Note: the PDK is modified. The flow below ran on IHP SG13G2 with a modified .lib file, in which the cells' delays, pin capacitances and power were randomly rescaled. The results are therefore not those of the original IHP SG13G2. The other PDK files (.lef, .gds, wire RC) are unchanged.

==> src/rtl/freq_step_scheduler.sv <==
// -----------------------------------------------------------------------------
// freq_step_scheduler
//
// Steps a shared clock divider through a table of (divisor, dwell) entries.
// Each entry produces `dwell` output ticks spaced `divisor` clk cycles apart,
// then the scheduler moves to the next entry. It either wraps to entry 0
// (loop_en=1) or finishes with a one-cycle `done` pulse.
//
// Ports
//   clk        system clock, all logic on posedge
//   reset      synchronous, active-high; table contents are retained
//   cfg_we     table write strobe (honoured only while idle)
//   cfg_addr   table entry index
//   cfg_div    divisor for the entry (clk cycles per tick)
//   cfg_dwell  dwell for the entry (ticks per step)
//   start      pulse: begin a sweep at entry 0
//   stop       pulse: abort a sweep
//   loop_en    1 = wrap from the last entry back to entry 0
//   busy       sweep in progress
//   done       one-cycle pulse after a non-looping sweep completes
//   step_idx   index of the current entry
//   tick       one-cycle strobe every `div` cycles while running
//   wave       square wave, toggles on every tick
//   dbg_state  current FSM state (IDLE=0, LOAD=1, RUN=2)
//
// Control handshake: start and stop are single-cycle requests with no ready
// return. start is acted on only while idle. stop is acted on in any busy
// state. When both are high together, stop wins and start is dropped. The
// outcome is visible on busy in the next cycle.
// -----------------------------------------------------------------------------
module freq_step_scheduler #(
  parameter int NUM_STEPS = 8,
  parameter int DIV_W     = 24,
  parameter int DWELL_W   = 8,
  localparam int IDX_W    = (NUM_STEPS > 1) ? $clog2(NUM_STEPS) : 1
) (
  input  logic               clk,
  input  logic               reset,
  input  logic               cfg_we,
  input  logic [IDX_W-1:0]   cfg_addr,
  input  logic [DIV_W-1:0]   cfg_div,
  input  logic [DWELL_W-1:0] cfg_dwell,
  input  logic               start,
  input  logic               stop,
  input  logic               loop_en,
  output logic               busy,
  output logic               done,
  output logic [IDX_W-1:0]   step_idx,
  output logic               tick,
  output logic               wave,
  output logic [1:0]         dbg_state
);

  typedef enum logic [1:0] {
    S_IDLE = 2'd0,
    S_LOAD = 2'd1,
    S_RUN  = 2'd2
  } state_t;

  state_t state, state_n;

  logic [DIV_W-1:0]   div_tab   [NUM_STEPS];
  logic [DWELL_W-1:0] dwell_tab [NUM_STEPS];

  logic [DIV_W-1:0]   div_r, div_cnt, div_eff;
  logic [DWELL_W-1:0] dwell_r, dwell_cnt, dwell_eff;
  logic [IDX_W-1:0]   idx_r, idx_n;
  logic               wave_r, done_r;
  logic               tick_c, step_end, last_step, finish;
  logic               addr_ok, cfg_ok;

  // When the index width exactly covers the table, every address is valid.
  if ((2 ** IDX_W) == NUM_STEPS) begin : g_addr_full
    assign addr_ok = 1'b1;
  end else begin : g_addr_part
    assign addr_ok = ({{(32-IDX_W){1'b0}}, cfg_addr} < NUM_STEPS);
  end

  assign cfg_ok = cfg_we && addr_ok && (state == S_IDLE) && !reset;

  // Table storage has no reset so its contents survive a reset.
  always_ff @(posedge clk) begin
    if (cfg_ok) begin
      div_tab[cfg_addr]   <= cfg_div;
      dwell_tab[cfg_addr] <= cfg_dwell;
    end
  end

  // Sanitised entry values: a divisor below 2 cannot produce a tick/wave,
  // and a zero dwell would never end the step.
  assign div_eff   = (div_tab[idx_r] < DIV_W'(2)) ? DIV_W'(2) : div_tab[idx_r];
  assign dwell_eff = (dwell_tab[idx_r] == '0) ? DWELL_W'(1) : dwell_tab[idx_r];

  assign tick_c    = (state == S_RUN) && (div_cnt == div_r - DIV_W'(1));
  assign step_end  = tick_c && (dwell_cnt == dwell_r - DWELL_W'(1));
  assign last_step = (idx_r == IDX_W'(NUM_STEPS - 1));

  always_comb begin
    state_n = state;
    idx_n   = idx_r;
    finish  = 1'b0;
    case (state)
      S_IDLE: begin
        if (start && !stop) begin
          state_n = S_LOAD;
          idx_n   = '0;
        end
      end
      S_LOAD: begin
        if (stop) begin
          state_n = S_IDLE;
          idx_n   = '0;
        end else begin
          state_n = S_RUN;
        end
      end
      S_RUN: begin
        if (stop) begin
          state_n = S_IDLE;
          idx_n   = '0;
        end else if (step_end) begin
          if (!last_step) begin
            state_n = S_LOAD;
            idx_n   = idx_r + IDX_W'(1);
          end else if (loop_en) begin
            state_n = S_LOAD;
            idx_n   = '0;
          end else begin
            state_n = S_IDLE;
            idx_n   = '0;
            finish  = 1'b1;
          end
        end
      end
      default: begin
        state_n = S_IDLE;
        idx_n   = '0;
      end
    endcase
  end

  always_ff @(posedge clk) begin
    if (reset) begin
      state     <= S_IDLE;
      idx_r     <= '0;
      div_r     <= '0;
      dwell_r   <= '0;
      div_cnt   <= '0;
      dwell_cnt <= '0;
      wave_r    <= 1'b0;
      done_r    <= 1'b0;
    end else begin
      state  <= state_n;
      idx_r  <= idx_n;
      done_r <= finish;

      // LOAD restarts the divider phase for the new entry.
      if (state == S_LOAD) begin
        div_r     <= div_eff;
        dwell_r   <= dwell_eff;
        div_cnt   <= '0;
        dwell_cnt <= '0;
      end else if (state == S_RUN) begin
        div_cnt <= tick_c ? '0 : div_cnt + DIV_W'(1);
        if (tick_c) begin
          dwell_cnt <= dwell_cnt + DWELL_W'(1);
        end
      end

      // wave holds across LOAD and is parked low whenever the sweep ends.
      if (state_n == S_IDLE) begin
        wave_r <= 1'b0;
      end else if (tick_c) begin
        wave_r <= ~wave_r;
      end
    end
  end

  assign busy      = (state != S_IDLE);
  assign done      = done_r;
  assign step_idx  = idx_r;
  assign tick      = tick_c;
  assign wave      = wave_r;
  assign dbg_state = state;

endmodule

==> config.mk <==
export PLATFORM = ihp-sg13g2
export DESIGN_NAME = freq_step_scheduler
export DESIGN_NICKNAME = d
export VERILOG_FILES = /design/src/rtl/freq_step_scheduler.sv
export SDC_FILE = /design/constraint.sdc
export NUM_CORES = 1
export LEC_CHECK = 0
export BUFFER_PORTS_ARGS = -buffer_cell sg13g2_buf_2
export CORE_MARGIN = 18
export CORE_UTILIZATION = 49
export DETAILED_ROUTE_END_ITERATION = 8
export LIB_FILES = /design/modified/sg13g2_stdcell_typ_1p20V_25C.lib
export PLACE_DENSITY = 0.68
export SLEW_MARGIN = 40
export SYNTH_ARGS = -nofsm -noshare
export SYNTH_HDL_FRONTEND = slang
export SYNTH_SLANG_ARGS = --single-unit
==> constraint.sdc <==
create_clock -name clk -period 2.6 [get_ports clk]
set_input_delay 0.52 -clock clk [delete_from_list [all_inputs] [get_ports clk]]
set_output_delay 0.52 -clock clk [all_outputs]
set_load 0.01 [all_outputs]
==> ihp-sg13g2_excerpts/config.mk <==
# Excerpt of ihp-sg13g2/config.mk
# A value set with ?= is a default, which the design's own settings replace.
export DONT_USE_CELLS += \
sg13g2_lgcp_1 \
sg13g2_sighold \
sg13g2_slgcp_1 \
sg13g2_dfrbp_2
export MIN_ROUTING_LAYER    ?= Metal2
export MAX_ROUTING_LAYER    ?= Metal5
==> ihp-sg13g2_excerpts/tech.lef <==
# Excerpt of ihp-sg13g2/lef/sg13g2_tech.lef
LAYER Metal2
  TYPE ROUTING ;
  DIRECTION VERTICAL ;
  PITCH 0.48 ;
  WIDTH 0.20 ;
END Metal2
LAYER Metal3
  TYPE ROUTING ;
  DIRECTION HORIZONTAL ;
  PITCH 0.42 ;
  WIDTH 0.20 ;
END Metal3
LAYER Metal4
  TYPE ROUTING ;
  DIRECTION VERTICAL ;
  PITCH 0.48 ;
  WIDTH 0.20 ;
END Metal4
LAYER Metal5
  TYPE ROUTING ;
  DIRECTION HORIZONTAL ;
  PITCH 0.42 ;
  WIDTH 0.20 ;
END Metal5
# Excerpt of ihp-sg13g2/lef/sg13g2_stdcell.lef
SITE CoreSite
  CLASS CORE ;
  SIZE 0.48 BY 3.78 ;
END CoreSite
==> ihp-sg13g2_excerpts/setRC.tcl <==
# Excerpt of ihp-sg13g2/setRC.tcl
# kohm/um and pF/um, for estimates until the routed wires are extracted.
set_layer_rc -layer Metal2 -resistance 2.53519E-03 -capacitance 1.69121E-04
set_layer_rc -layer Metal3 -resistance 1.54329E-03 -capacitance 1.82832E-04
set_layer_rc -layer Metal4 -resistance 6.31424E-04 -capacitance 1.66454E-04
set_layer_rc -layer Metal5 -resistance 6.84051E-04 -capacitance 8.57431E-05
set_wire_rc -signal -resistance 2.07259E-03 -capacitance 1.73072E-04
set_wire_rc -clock -resistance 2.48603E-03 -capacitance 1.44812E-04
==> ihp-sg13g2_excerpts/modified/cells.lib <==
/* Modified .lib (not the original IHP SG13G2 values) */
/* An excerpt, not the whole library; the values are the modified ones that the flow read. Cells:
   for some kinds of gate, the type with the most total area after synthesis (run 1). Some cells of
   the worst setup path after synthesis (run 1) are included. Some of that path's arcs have their
   delay table, with only the index points near the path's slews and loads. The other tables are
   samples, cut to their first index points. Other cells, attributes and tables are omitted. */
/* /design/modified/sg13g2_stdcell_typ_1p20V_25C.lib (modified) */
library (sg13g2_stdcell_typ_1p20V_25C) {
  delay_model : table_lookup;
  capacitive_load_unit (1,pf);
  leakage_power_unit : "1pW";
  time_unit : "1ns";
  voltage_unit : "1V";
  input_threshold_pct_fall : 50;
  input_threshold_pct_rise : 50;
  nom_voltage : 1.2;
  output_threshold_pct_fall : 50;
  output_threshold_pct_rise : 50;
  slew_lower_threshold_pct_fall : 20;
  slew_lower_threshold_pct_rise : 20;
  slew_upper_threshold_pct_fall : 80;
  slew_upper_threshold_pct_rise : 80;
  power_lut_template (POWER_7x7ds1) {
    variable_1 : input_transition_time;
    variable_2 : total_output_net_capacitance;
  }
  lu_table_template (TIMING_DELAY_7x7ds1) {
    variable_1 : input_net_transition;
    variable_2 : total_output_net_capacitance;
  }
  power_lut_template (passive_POWER_7x1ds1) {
    variable_1 : input_transition_time;
  }
  cell (sg13g2_a21oi_1) {
    area : 9.072;
    cell_leakage_power : 146.531;
    pin (Y) {
      direction : "output";
      function : "!((A1*A2)+B1)";
      timing () {
        related_pin : "A1";
        timing_sense : negative_unate;
        timing_type : combinational;
        cell_rise (TIMING_DELAY_7x7ds1) {
          index_1 ("0.0186, 0.0966, 0.174");
          index_2 ("0.001, 0.0234, 0.039");
          values ( \
            "0.03659, 0.139388, 0.209614", \
            "0.0566653, 0.164706, 0.235263", \
            "0.0676545, 0.185993, 0.257447" \
          );
        }
      }
    }
    pin (A1) {
      direction : "input";
      capacitance : 0.00434004;
    }
    pin (A2) {
      direction : "input";
      capacitance : 0.00439127;
    }
    pin (B1) {
      direction : "input";
      capacitance : 0.00414474;
    }
  }
  cell (sg13g2_and2_1) {
    area : 9.072;
    cell_leakage_power : 156.875;
    pin (X) {
      direction : "output";
      function : "(A*B)";
    }
    pin (A) {
      direction : "input";
      capacitance : 0.00277139;
    }
    pin (B) {
      direction : "input";
      capacitance : 0.00276437;
    }
  }
  cell (sg13g2_and3_1) {
    area : 12.7008;
    pin (X) {
      direction : "output";
      function : "(A*B*C)";
      timing () {
        related_pin : "C";
        timing_sense : positive_unate;
        timing_type : combinational;
        cell_fall (TIMING_DELAY_7x7ds1) {
          index_1 ("0.0186, 0.0966");
          index_2 ("0.001, 0.0234, 0.039");
          values ( \
            "0.0470049, 0.0869094, 0.110954", \
            "0.0731666, 0.11356, 0.137697" \
          );
        }
      }
    }
    pin (A) {
      direction : "input";
      capacitance : 0.00276393;
    }
    pin (B) {
      direction : "input";
      capacitance : 0.00274071;
    }
    pin (C) {
      direction : "input";
      capacitance : 0.0027495;
    }
  }
  cell (sg13g2_buf_1) {
    area : 7.2576;
    cell_leakage_power : 140.103;
    pin (X) {
      direction : "output";
      function : "A";
    }
    pin (A) {
      direction : "input";
      capacitance : 0.00337245;
    }
  }
  cell (sg13g2_buf_2) {
    area : 9.072;
    pin (X) {
      direction : "output";
      function : "A";
      timing () {
        related_pin : "A";
        timing_sense : positive_unate;
        timing_type : combinational;
        cell_rise (TIMING_DELAY_7x7ds1) {
          index_1 ("0.0186, 0.0966, 0.174");
          index_2 ("0.001, 0.0468, 0.078");
          values ( \
            "0.0426119, 0.0959135, 0.129175", \
            "0.0710664, 0.125189, 0.158414", \
            "0.0894771, 0.144726, 0.178002" \
          );
        }
      }
    }
    pin (A) {
      direction : "input";
      capacitance : 0.0039027;
    }
  }
  cell (sg13g2_dfrbpq_1) {
    area : 48.9888;
    cell_leakage_power : 837.246;
    pin (Q) {
      direction : "output";
      function : "IQ";
      timing () {
        related_pin : "CLK";
        timing_sense : non_unate;
        timing_type : rising_edge;
        cell_fall (TIMING_DELAY_7x7ds1) {
          index_1 ("0.0186, 0.0966");
          index_2 ("0.0234, 0.039");
          values ( \
            "0.156838, 0.182798", \
            "0.18514, 0.211202" \
          );
        }
      }
    }
    pin (CLK) {
      direction : "input";
      capacitance : 0.00362828;
      internal_power () {
        rise_power (passive_POWER_7x1ds1) {
          index_1 ("0.0186, 0.0966");
          values ( \
            "0.0134771, 0.0130058" \
          );
        }
      }
    }
    pin (D) {
      direction : "input";
      capacitance : 0.0018597;
    }
    pin (RESET_B) {
      direction : "input";
      capacitance : 0.00666352;
    }
    ff (IQ,IQN) {
      clear : "RESET_B'";
      clocked_on : "CLK";
      next_state : "D";
    }
  }
  cell (sg13g2_inv_1) {
    area : 5.4432;
    cell_leakage_power : 68.0435;
    pin (Y) {
      direction : "output";
      function : "!(A)";
      timing () {
        related_pin : "A";
        timing_sense : negative_unate;
        timing_type : combinational;
        cell_rise (TIMING_DELAY_7x7ds1) {
          index_1 ("0.0186, 0.0966");
          index_2 ("0.001, 0.0234, 0.039");
          values ( \
            "0.0131614, 0.054334, 0.0820077", \
            "0.0254934, 0.0815226, 0.110299" \
          );
        }
      }
    }
    pin (A) {
      direction : "input";
      capacitance : 0.00329757;
    }
  }
  cell (sg13g2_mux2_1) {
    area : 18.144;
    cell_leakage_power : 436.02;
    pin (X) {
      direction : "output";
      function : "(!S*A0)+(S*A1)";
      timing () {
        related_pin : "A0";
        timing_sense : positive_unate;
        timing_type : combinational;
        cell_rise (TIMING_DELAY_7x7ds1) {
          index_1 ("0.0186, 0.0966, 0.174");
          index_2 ("0.001, 0.0234");
          values ( \
            "0.0614324, 0.116346", \
            "0.0890472, 0.144219", \
            "0.107839, 0.163705" \
          );
        }
      }
      internal_power () {
        related_pin : "S";
        rise_power (POWER_7x7ds1) {
          index_1 ("0.0186, 0.0966, 0.174");
          index_2 ("0.001, 0.0234, 0.039");
          values ( \
            "0.0144321, 0.0150372, 0.0150809", \
            "0.0142868, 0.0148613, 0.0149542", \
            "0.0142372, 0.0146991, 0.0147971" \
          );
        }
      }
    }
    pin (A0) {
      direction : "input";
      capacitance : 0.0035313;
    }
    pin (A1) {
      direction : "input";
      capacitance : 0.00366345;
    }
    pin (S) {
      direction : "input";
      capacitance : 0.00641389;
    }
  }
  cell (sg13g2_nand2_1) {
    area : 7.2576;
    pin (Y) {
      direction : "output";
      function : "!(A*B)";
      timing () {
        related_pin : "B";
        timing_sense : negative_unate;
        timing_type : combinational;
        cell_fall (TIMING_DELAY_7x7ds1) {
          index_1 ("0.0186, 0.0966");
          index_2 ("0.001, 0.0234");
          values ( \
            "0.0262957, 0.0961313", \
            "0.0447708, 0.123795" \
          );
        }
      }
    }
    pin (A) {
      direction : "input";
      capacitance : 0.00308795;
    }
    pin (B) {
      direction : "input";
      capacitance : 0.00318659;
    }
  }
  cell (sg13g2_nand3_1) {
    area : 9.072;
    cell_leakage_power : 101.134;
    pin (Y) {
      direction : "output";
      function : "!(A*B*C)";
    }
    pin (A) {
      direction : "input";
      capacitance : 0.00308135;
    }
    pin (B) {
      direction : "input";
      capacitance : 0.00322015;
    }
    pin (C) {
      direction : "input";
      capacitance : 0.00318771;
    }
  }
  cell (sg13g2_nor2_1) {
    area : 7.2576;
    cell_leakage_power : 140.141;
    pin (Y) {
      direction : "output";
      function : "!(A+B)";
      internal_power () {
        related_pin : "B";
        rise_power (POWER_7x7ds1) {
          index_1 ("0.0186, 0.0966, 0.174");
          index_2 ("0.001, 0.0234");
          values ( \
            "0.00264085, 0.00313479", \
            "0.00254223, 0.00283533", \
            "0.0027244, 0.00280918" \
          );
        }
      }
    }
    pin (A) {
      direction : "input";
      capacitance : 0.00462183;
    }
    pin (B) {
      direction : "input";
      capacitance : 0.00443697;
    }
  }
  cell (sg13g2_nor4_1) {
    area : 10.8864;
    pin (Y) {
      direction : "output";
      function : "!(A+B+C+D)";
      timing () {
        related_pin : "C";
        timing_sense : negative_unate;
        timing_type : combinational;
        cell_rise (TIMING_DELAY_7x7ds1) {
          index_1 ("0.0186, 0.0966");
          index_2 ("0.001, 0.0234, 0.039");
          values ( \
            "0.0868919, 0.324448, 0.487595", \
            "0.108194, 0.347444, 0.511157" \
          );
        }
      }
    }
    pin (A) {
      direction : "input";
      capacitance : 0.00453986;
    }
    pin (B) {
      direction : "input";
      capacitance : 0.00456456;
    }
    pin (C) {
      direction : "input";
      capacitance : 0.00451794;
    }
    pin (D) {
      direction : "input";
      capacitance : 0.00430554;
    }
  }
  cell (sg13g2_o21ai_1) {
    area : 9.072;
    cell_leakage_power : 222.886;
    pin (Y) {
      direction : "output";
      function : "!((A1+A2)*B1)";
      timing () {
        related_pin : "A1";
        timing_sense : negative_unate;
        timing_type : combinational;
        cell_rise (TIMING_DELAY_7x7ds1) {
          index_1 ("0.0186, 0.0966, 0.174");
          index_2 ("0.001, 0.0234, 0.039");
          values ( \
            "0.0454522, 0.152066, 0.225069", \
            "0.0648368, 0.174102, 0.247297", \
            "0.0774411, 0.19296, 0.266423" \
          );
        }
      }
    }
    pin (A1) {
      direction : "input";
      capacitance : 0.00431558;
    }
    pin (A2) {
      direction : "input";
      capacitance : 0.00427597;
    }
    pin (B1) {
      direction : "input";
      capacitance : 0.00410833;
    }
  }
  cell (sg13g2_or4_1) {
    area : 14.5152;
    cell_leakage_power : 135.279;
    pin (X) {
      direction : "output";
      function : "(A+B+C+D)";
      timing () {
        related_pin : "A";
        timing_sense : positive_unate;
        timing_type : combinational;
        cell_rise (TIMING_DELAY_7x7ds1) {
          index_1 ("0.0186, 0.0966");
          index_2 ("0.001, 0.0234");
          values ( \
            "0.033775, 0.0685955", \
            "0.055315, 0.090059" \
          );
        }
      }
    }
    pin (A) {
      direction : "input";
      capacitance : 0.00318306;
    }
    pin (B) {
      direction : "input";
      capacitance : 0.00307149;
    }
    pin (C) {
      direction : "input";
      capacitance : 0.0030312;
    }
    pin (D) {
      direction : "input";
      capacitance : 0.00293022;
    }
  }
  cell (sg13g2_tiehi) {
    area : 7.2576;
    cell_leakage_power : 126.003;
    pin (L_HI) {
      direction : "output";
      function : "1";
    }
  }
  cell (sg13g2_xnor2_1) {
    area : 14.5152;
    cell_leakage_power : 405.115;
    pin (Y) {
      direction : "output";
      function : "!(A^B)";
      timing () {
        related_pin : "A";
        timing_sense : non_unate;
        timing_type : combinational;
        cell_rise (TIMING_DELAY_7x7ds1) {
          index_1 ("0.0186, 0.0966, 0.174");
          index_2 ("0.001, 0.0234");
          values ( \
            "0.041885, 0.14354", \
            "0.0630921, 0.168309", \
            "0.0762663, 0.189703" \
          );
        }
      }
    }
    pin (A) {
      direction : "input";
      capacitance : 0.00730833;
    }
    pin (B) {
      direction : "input";
      capacitance : 0.0066148;
    }
  }
}
# results with the modified .lib
# The excerpt's cells in the synthesized netlist (run 1)
# synth_cell_usage
cell	n	area_um2
dfrbpq_1	330	16166.3
mux2_1	299	5425.1
nor2_1	117	849.1
buf_1	65	471.7
xnor2_1	31	450.0
nand3_1	34	308.4
nand2_1	28	203.2
nor4_1	17	185.1
a21oi_1	20	181.4
inv_1	26	141.5
o21ai_1	14	127.0
and2_1	11	99.8
or4_1	5	72.6
and3_1	5	63.5
buf_2	6	54.4
tiehi	1	7.3
other types (19)	223	4221.8
all cells	1232	29028.3

# Slew, load and delay along the worst setup path after synthesis (run 1)
# No wires, ideal clock.
# synth_launch
kind	register -> output
launch_clock_arrival_ns	0.0000
# synth_arcs
cell	pins	edges	input_slew_ns	load_pF	cell_delay_ns	out_arrival_ns
dfrbpq_1	CLK to Q	rise to fall	0.0000	0.0241	0.1513	0.1513
nor4_2	A to Y	fall to rise	0.0606	0.0276	0.2536	0.4048
and3_1	A to X	rise to rise	0.2578	0.0040	0.1179	0.5228
buf_2	A to X	rise to rise	0.0291	0.0289	0.0789	0.6017
nand2_1	B to Y	rise to fall	0.0528	0.0117	0.0697	0.6715
nor4_1	C to Y	fall to rise	0.0758	0.0033	0.1272	0.7987
nand3_1	C to Y	rise to fall	0.1089	0.0027	0.0722	0.8709
and3_1	C to X	fall to fall	0.0415	0.0033	0.0589	0.9298
buf_1	A to X	fall to fall	0.0163	0.0255	0.0848	1.0146
nor3_1	A to Y	fall to rise	0.0654	0.0100	0.1535	1.1681
# synth_capture
t_arrival_ns	1.1681
required_ns	2.0800
path_slack_ns	0.9119

# results with the modified .lib
==> results, run 1 <==
- The final-report hold violation count is 0.
- The fraction of power consumed by combinational cells is 0.097.
- The clock network power share is 0.342.
- The total number of vias is 9,924.
- For this run, the total global-route usage over all layers was measured as 0.0815.
- The iteration-0 DRC count of the detailed router is 320.
- The sequential share of power is 0.561.
- The vertical die dimension is approximately 280 um.
- Of all nets on the critical path, the largest fanout is 8.
- The remaining global-route overflow is 0.
- The maximum vdd ir drop is roughly 9 mV.
- The maximum root-to-sink buffer count is 3.
- For this run, the top clock speed supported by timing is between 0.4 and 0.5 GHz.
- From left edge to right edge, the die measures between 200 and 300 um.
- The time the worst path needs with I/O delays and setup is roughly 2.3 ns.
- 50 I/O pins were placed.
- The pre-antenna-repair detailed-routing pass consisted of 4 iterations.
- After synthesis, the most frequently instantiated cells are sg13g2_dfrbpq_1, sg13g2_mux2_1, sg13g2_nor2_1, sg13g2_buf_1, sg13g2_mux4_1.
- sg13g2_dfrbpq_1 is the most common cell in the netlist.
- Of the available clock period, the critical path in the final layout requires 0.880.
- The kind of critical path is flop to output port.
- The number of antenna violations at the first check in global routing is 0.
- Across the run, the number of max-cap violations was 0.
- After detailed routing, the number of remaining DRC violations is 0.
- The switching power summed over all nets is 2890 uW.
- The count of mapped cells out of synthesis is around 1,200.
- TritonCTS built the clock tree.
- The setup violation total in the final timing report is 0.
- The initial utilization of the core area, before any placement, comes to 0.494.
- The max-fanout violation count is 0.
- The worst path meets setup with slightly above 0.3 ns of slack.
- Compared with the post-synthesis result, the final layout area differs by 18.3%.
- Across the placement rows, the number of tap cells is 0.
- In the post-synthesis netlist, the biggest area contributors are sg13g2_dfrbpq_1, sg13g2_mux2_1, sg13g2_mux4_1.
- The actual transition at the worst max-transition pin is 0.476 ns.
- The pin count of the biggest net entering global routing is 9.
- After the last flow step, the layout net total stands at roughly 1,700.
- The number of gates resized after CTS was 0.
- After detailed routing, the average wire length per cell comes to around 29 um.
- The number of max-slew violations in the final report was 0.
- The number of core rows is 64.
- After floorplanning, the core was sized to cover just under 60,000 um^2.
- The run finished with clean final reports.
- The post-synthesis cell type count is 35.
- The worst setup path is captured at an output port.
- The clock net in this run drives a total of 330 sinks.
- The wire length of the first global-routing pass is between 70,000 and 80,000 um.
- The type of the most critical hold path is flop to flop.
- The global placement routability congestion is about 0.48.
- The total CTS buffers is just over 50.
- Power spread over the standard cell area amounts to about 540 nW/um^2.
- The post-synth design cell area is ~29,000 um^2.
- The most used flip-flop cell after synthesis is sg13g2_dfrbpq_1.
- The fraction of final layout cells with drive strength greater than 1 is 0.0780.
- STA classifies the critical path startpoint as a flop.
- Of the post-synthesis cell area, the dominant cell type holds 0.557.
- After synthesis the netlist holds a flip-flop and latch count of 330.
- Setup repair after global routing left no endpoint under its margin.
- Data arrives at the worst endpoint at 1.77 ns.
- The final hold slack is around 0.24 ns.
- The count of nets left with antenna violations once routing finished came out at 0.
- The number of antenna diodes in the final layout is 0.
- Of the total power, the share spent switching nets is 0.156.
- For this run, the share of the core covered by cells in the final layout is 0.585.
- The clock-pin slew on the worst setup and hold paths is 0.02 ns.
- The share of the Yosys chip area taken by registers is 0.557.
- The maximum level of the CTS H-tree is 3.
- The maximum clock skew at final layout is 0.00975 ns.
- The HPWL after detailed placement is 36,000 um.
- The internal portion of the total power is approximately 16,000 uW.
- Fill cells in the final layout number 2,882.
- For this run, the number of Yosys warnings is 1.
- The total wire length is 48,300 um.
- The worst-skew pair later-pin latency is around 0.28 ns.
- The worst setup slack before clock tree synthesis is around 0.55 ns.
- The worst slew margin relative to its limit is 0.810.
- The die covers around 80,000 um^2.
- The tree is rooted in a sg13g2_buf_8.
- The analysis attributes to cell leakage a power of around 3.6 uW.
- The sum of negative setup slack is 0 ns.
- The post-detailed-route via-to-cell ratio is 5.91.
- Total power for the finished layout comes to about 18,000 uW.
- The via count of the first global-routing pass is 10,800.
- The post-CTS setup repair buffer count is 0.
- The cell taking the most area after synthesis is sg13g2_dfrbpq_1.
- For this design, the CTS-stage hold fixing added 0 buffers.
- STA puts the critical path data required time at 2.08 ns.
- The number of input and output port buffers inserted is 49.
- The synthesized area per cell is 23.6 um^2.
-- logic make-up (layout without fill, tap and decap cells) --
logic type | after synthesis | after routing | synth area share
buf+inv | 105 | 223 | 0.0276
simple gates | 337 | 337 | 0.104
xor+xnor | 49 | 49 | 0.0245
flops | 330 | 330 | 0.557
mux | 363 | 363 | 0.271
compound gates | 47 | 47 | 0.0159
other cells | 1 | 330 | 0.000250
-- flip-flops by register name, indices dropped and copies added (netlist names), named ones only --
register and count:
done 1, step_idx 3, div_tab 192, div_cnt 24, wave 1, dbg_state 2
dwell_cnt 8, div_r 24, dwell_tab 64, dwell_r 8
-- worst paths after layout --
path                                 startpoint               to  slack [ns]  depth (start not counted)
worst min-delay path            dwell_tab[5][7]  dwell_tab[5][7]        0.24                          1
worst min register to register  dwell_tab[5][7]  dwell_tab[5][7]        0.24                          1
worst max-delay path                   div_r[0]             tick        0.31                          8
worst max register to register         div_r[0]      div_cnt[22]        0.55                         10
-- stage by stage --
step / area, um^2 / cells
3_3_place_gp: 31900 / 1621
5_1_grt: 34300 / 1679
2_1_floorplan: 31400 / 1561
4_1_cts: 34300 / 1679
6_report: 34300 / 1679
3_5_place_dp: 31900 / 1621
-- layout make-up --
type                       count  area, um^2  area share
inverter                      26         142     0.00412
clock buffer                  58        2430      0.0709
tie                          330        2400      0.0697
sequential                   330       16200       0.471
multi-input combinational    796       12100       0.351
timing repair buffer         139        1160      0.0337
-- placed cells by master (no fill, tap or decap), types with 18 or more instances in the layout --
cell / count
sg13g2_a21oi_1: 20
sg13g2_buf_1: 72
sg13g2_buf_16: 49
sg13g2_buf_2: 64
sg13g2_dfrbpq_1: 330
sg13g2_inv_1: 26
sg13g2_mux2_1: 299
sg13g2_mux4_1: 64
sg13g2_nand2_1: 28
sg13g2_nand3_1: 34
sg13g2_nor2_1: 117
sg13g2_nor3_1: 55
sg13g2_tiehi: 330
sg13g2_xnor2_1: 31
sg13g2_xor2_1: 18
-- worst max-delay path, stage by stage, from the launching register on --
cell and delay [ns]:
sg13g2_dfrbpq_1 0.17, sg13g2_nor4_2 0.31, sg13g2_nand3_1 0.31, sg13g2_nor3_1 0.19, sg13g2_mux2_1 0.11, sg13g2_mux2_1 0.08
sg13g2_nand3_1 0.09, sg13g2_nor3_1 0.14, sg13g2_buf_2 0.09
-- power groups by stage --
| stage | registers [uW] | clock network (uW) | logic [uW] |
|---|---|---|---|
| 2_1_floorplan | 10300 | 0 | 1550 |
| 3_3_place_gp | 10400 | 0 | 1750 |
| 3_5_place_dp | 10400 | 0 | 1780 |
| 4_1_cts | 10400 | 6360 | 1790 |
| 5_1_grt | 10400 | 6550 | 1920 |
| 6_report | 10400 | 6330 | 1790 |
-- routing by layer --
metal | vias to the layer above | GRT usage | routed length (um)
Metal1 | 5335 | - | -
Metal2 | 4518 | 0.196 | 26000
Metal3 | 71 | 0.135 | 21800
Metal4 | 0 | 0.000887 | 535
Metal5 | - | 0 | 0
Power figures use the tool's default switching activity.
==> inputs of run 2 (changes only) <==
PLACE_DENSITY = 0.72   (was 0.68)
TNS_END_PERCENT = 20   (was unset)
# results with the modified .lib
==> run 2 against run 1 <==
Register-to-register slack worse by 0.10 ns. Sequential share of layout area hardly changed. Via count is 0.79% lower.
==> results, run 2 (synthesis results as in run 1) <==
- The number of flip-flops in the largest register was 192 (unchanged).
- The fraction of final layout cells with drive strength greater than 1 is 0.0730 (was 0.0780).
- The total power density per cell area is 538 nW/um^2 (about the same).
- The cell leakage power is 3.56 uW (about the same).
- The via count of the first global-routing pass is 10,700 (was 10,800).
- The setup violation total in the final timing report is 0 (unchanged).
- The total CTS buffers is 51 (unchanged).
- The multi-input gate area in the final layout is 12,100 um^2 (unchanged).
- The starting density of the core was 0.494 (unchanged).
- The number of antenna violations at the first check in global routing is 0 (unchanged).
- The die width was 279 um (unchanged).
- The number of max-slew violations in the final report is 0 (unchanged).
- The floorplan core area is 58,800 um^2 (unchanged).
- The number of standard cells in the layout, taps in and fillers out came to 1,684 (was 1,679).
- The final-report hold violation count is 0 (unchanged).
- The worst slew margin relative to its limit came to 0.800 (was 0.810).
- The pin count of the biggest net entering global routing is 9 (unchanged).
- The total clock sinks was 330 (unchanged).
- The number of routed nets with antenna violations is 0 (unchanged).
- The hold-fix buffer count after cts is 0 (unchanged).
- The maximum clock skew at final layout came to 0.0144 ns (was 0.00975 ns).
- Run status: complete, no violations (unchanged).
- The type of the most critical hold path is flop to flop (unchanged).
- The kind of end point of the critical path is an output port (unchanged).
- The iteration-0 DRC count of the detailed router is 445 (was 320).
- The cell type group with the largest total delay on the critical path is simple AND/OR/NAND/NOR gates (unchanged).
- The remaining global-route overflow is 0 (unchanged).
- The largest fanout on the critical path is 8 (unchanged).
- The clock tree root driver cell was sg13g2_buf_8 (unchanged).
- The routed wirelength normalized by instance count came to 28.4 um (was 28.7 um).
- Registers with the most flip-flops: div_tab (192), dwell_tab (64) (unchanged).
- The post-route clock period utilization is 0.908 (was 0.880).
- The post-detailed-route via-to-cell ratio is 5.85 (was 5.91).
- The critical path data arrival time is 1.84 ns (was 1.77 ns).
- The data required time of the critical path is 2.08 ns (about the same).
- The total power consumption of the routed design is 18,500 uW (about the same).
- The HPWL after detailed placement is 36,000 um (about the same).
- The number of core rows was 64 (unchanged).
- The post-CTS setup repair buffer count was 0 (unchanged).
- The clock tree from TritonCTS is done (unchanged).
- The final core utilization came to 0.584 (was 0.585).
- The largest register by flop count was div_tab (unchanged).
- The slowest library cell on the worst path is sg13g2_nand3_1 (was sg13g2_nor4_2).
- The global placement routability congestion is 0.464 (was 0.479).
- RSZ-0062 raised after global routing: false (unchanged).
- The area occupied by registers was 16,200 um^2 (unchanged).
- The number of input and output port buffers inserted was 49 (unchanged).
- The highest cell delay on the worst timing path was 0.34 ns (was 0.31 ns).
- The maximum level of the CTS H-tree is 3 (unchanged).
- The post-detailed-route DRC marker count is 0 (unchanged).
- The iteration count of the initial detailed-routing pass came to 5 (was 4).
- The worst-skew pair later-pin latency is 0.28 ns (about the same).
- The well-tap cell count came to 0 (unchanged).
- The all-layer global routing usage is 0.0816 (was 0.0815).
- Most frequent cells in the layout: sg13g2_dfrbpq_1, sg13g2_tiehi, sg13g2_mux2_1 (unchanged).
- The clock-pin slew on the worst setup and hold paths was 0.02 ns (about the same).
- The top layer used by detailed routing is Metal4 (unchanged).
- The sum of negative setup slack is 0 ns (unchanged).
- Ordered list of cells on the worst path: nor4_2, nand3_1, nor3_1, mux2_1, mux2_1, nand3_1, nor3_1, buf_2 (unchanged).
- The number of max-capacitance violations reported is 0 (unchanged).
- The die outline area was 78,100 um^2 (unchanged).
- The kind of critical path is flop to output port (unchanged).
- The actual transition at the worst max-transition pin is 0.501 ns (was 0.476 ns).
- The time the worst path needs with I/O delays and setup is 2.36 ns (was 2.29 ns).
- The total number of vias is 9,846 (was 9,924).
- The vertical die dimension is 279 um (unchanged).
- The wire length of the first global-routing pass was 74,900 um (was 74,700 um).
- The post-CTS resize count was 0 (unchanged).
- The total instance count after detailed placement is 1,626 (was 1,621).
- The boundary pin count is 50 (unchanged).
- The maximum root-to-sink buffer count is 3 (unchanged).
- The synthesis-to-finish area growth is 18.3% (about the same).
- The Metal3 wire length is 20,800 um (was 21,800 um).
- The total wire length is 47,900 um (was 48,300 um).
- The number of filler instances in the final layout is 2,888 (was 2,882).
- The combined buffer and inverter count along the critical path came to 1 (unchanged).
- The wire length on Metal2 is 26,500 um (was 26,000 um).
- The maximum vdd ir drop is 20.0 mV (was 8.80 mV).
- The max-fanout violation count is 0 (unchanged).
- The kind of launch point of the worst setup path is a flop (unchanged).
- The highest attainable clock frequency is 0.424 GHz (was 0.437 GHz).
- The number of diodes is 0 (unchanged).
- The net total in the final layout is 1,720 (was 1,715).
- The Metal4 wirelength from detailed routing was 601 um (was 535 um).
## run 2: cell types whose count changed in the layout (fill, tap and decap cells not counted), sizes merged
cell	change
buf	+5
## run 2: routing by layer
layer / vias to the layer above / track usage
Metal1: 5346 / -
Metal2: 4390 / 0.200
Metal3: 110 / 0.132
Metal4: 0 / 0.000776
Metal5: - / 0
## run 2: power by group
group | internal, uW | total, uW | switching (uW)
logic | 1230 | 1790 | 562
registers | 9970 | 10400 | 404
clock network | 4390 | 6310 | 1920
total | 15600 | 18500 | 2890
## run 2: final timing paths
path	endpoint	startpoint	slack (ns)	cells past startpoint
min reg2reg	dwell_tab[7][3]	dwell_tab[7][3]	0.24	1
max	tick	div_r[1]	0.24	8
max reg2reg	div_cnt[16]	div_r[1]	0.45	11
min	dwell_tab[7][3]	dwell_tab[7][3]	0.24	1
## run 2: final cells by class
type | instances | share of cell area
flip-flops and latches | 330 | 0.471
tie cells | 330 | 0.0697
repair buffers | 144 | 0.0335
multi-input cells | 796 | 0.351
clock buffers | 58 | 0.0709
inverters | 26 | 0.00412
## run 2: worst reg2reg max path, stage by stage (launching register included)
cell and delay (ns):
sg13g2_dfrbpq_1 0.17, sg13g2_nor4_2 0.31, sg13g2_nand3_1 0.34, sg13g2_nor4_1 0.20
sg13g2_a21oi_1 0.07, sg13g2_a22oi_1 0.11, sg13g2_nand3_1 0.16, sg13g2_nor3_2 0.20
sg13g2_nand2b_1 0.15, sg13g2_buf_1 0.18, sg13g2_buf_1 0.14, sg13g2_nor2_1 0.05
## run 2: stage by stage
stage                     setup WS (ns)  hold slack, ns  cell area [um^2]
after CTS                         0.228           0.243             34300
after global placement            0.539           0.236             31900
after global routing             0.0900           0.247             34300
after detailed placement          0.454           0.238             31900
after floorplan                   0.912           0.230             31400
final                             0.239           0.240             34300
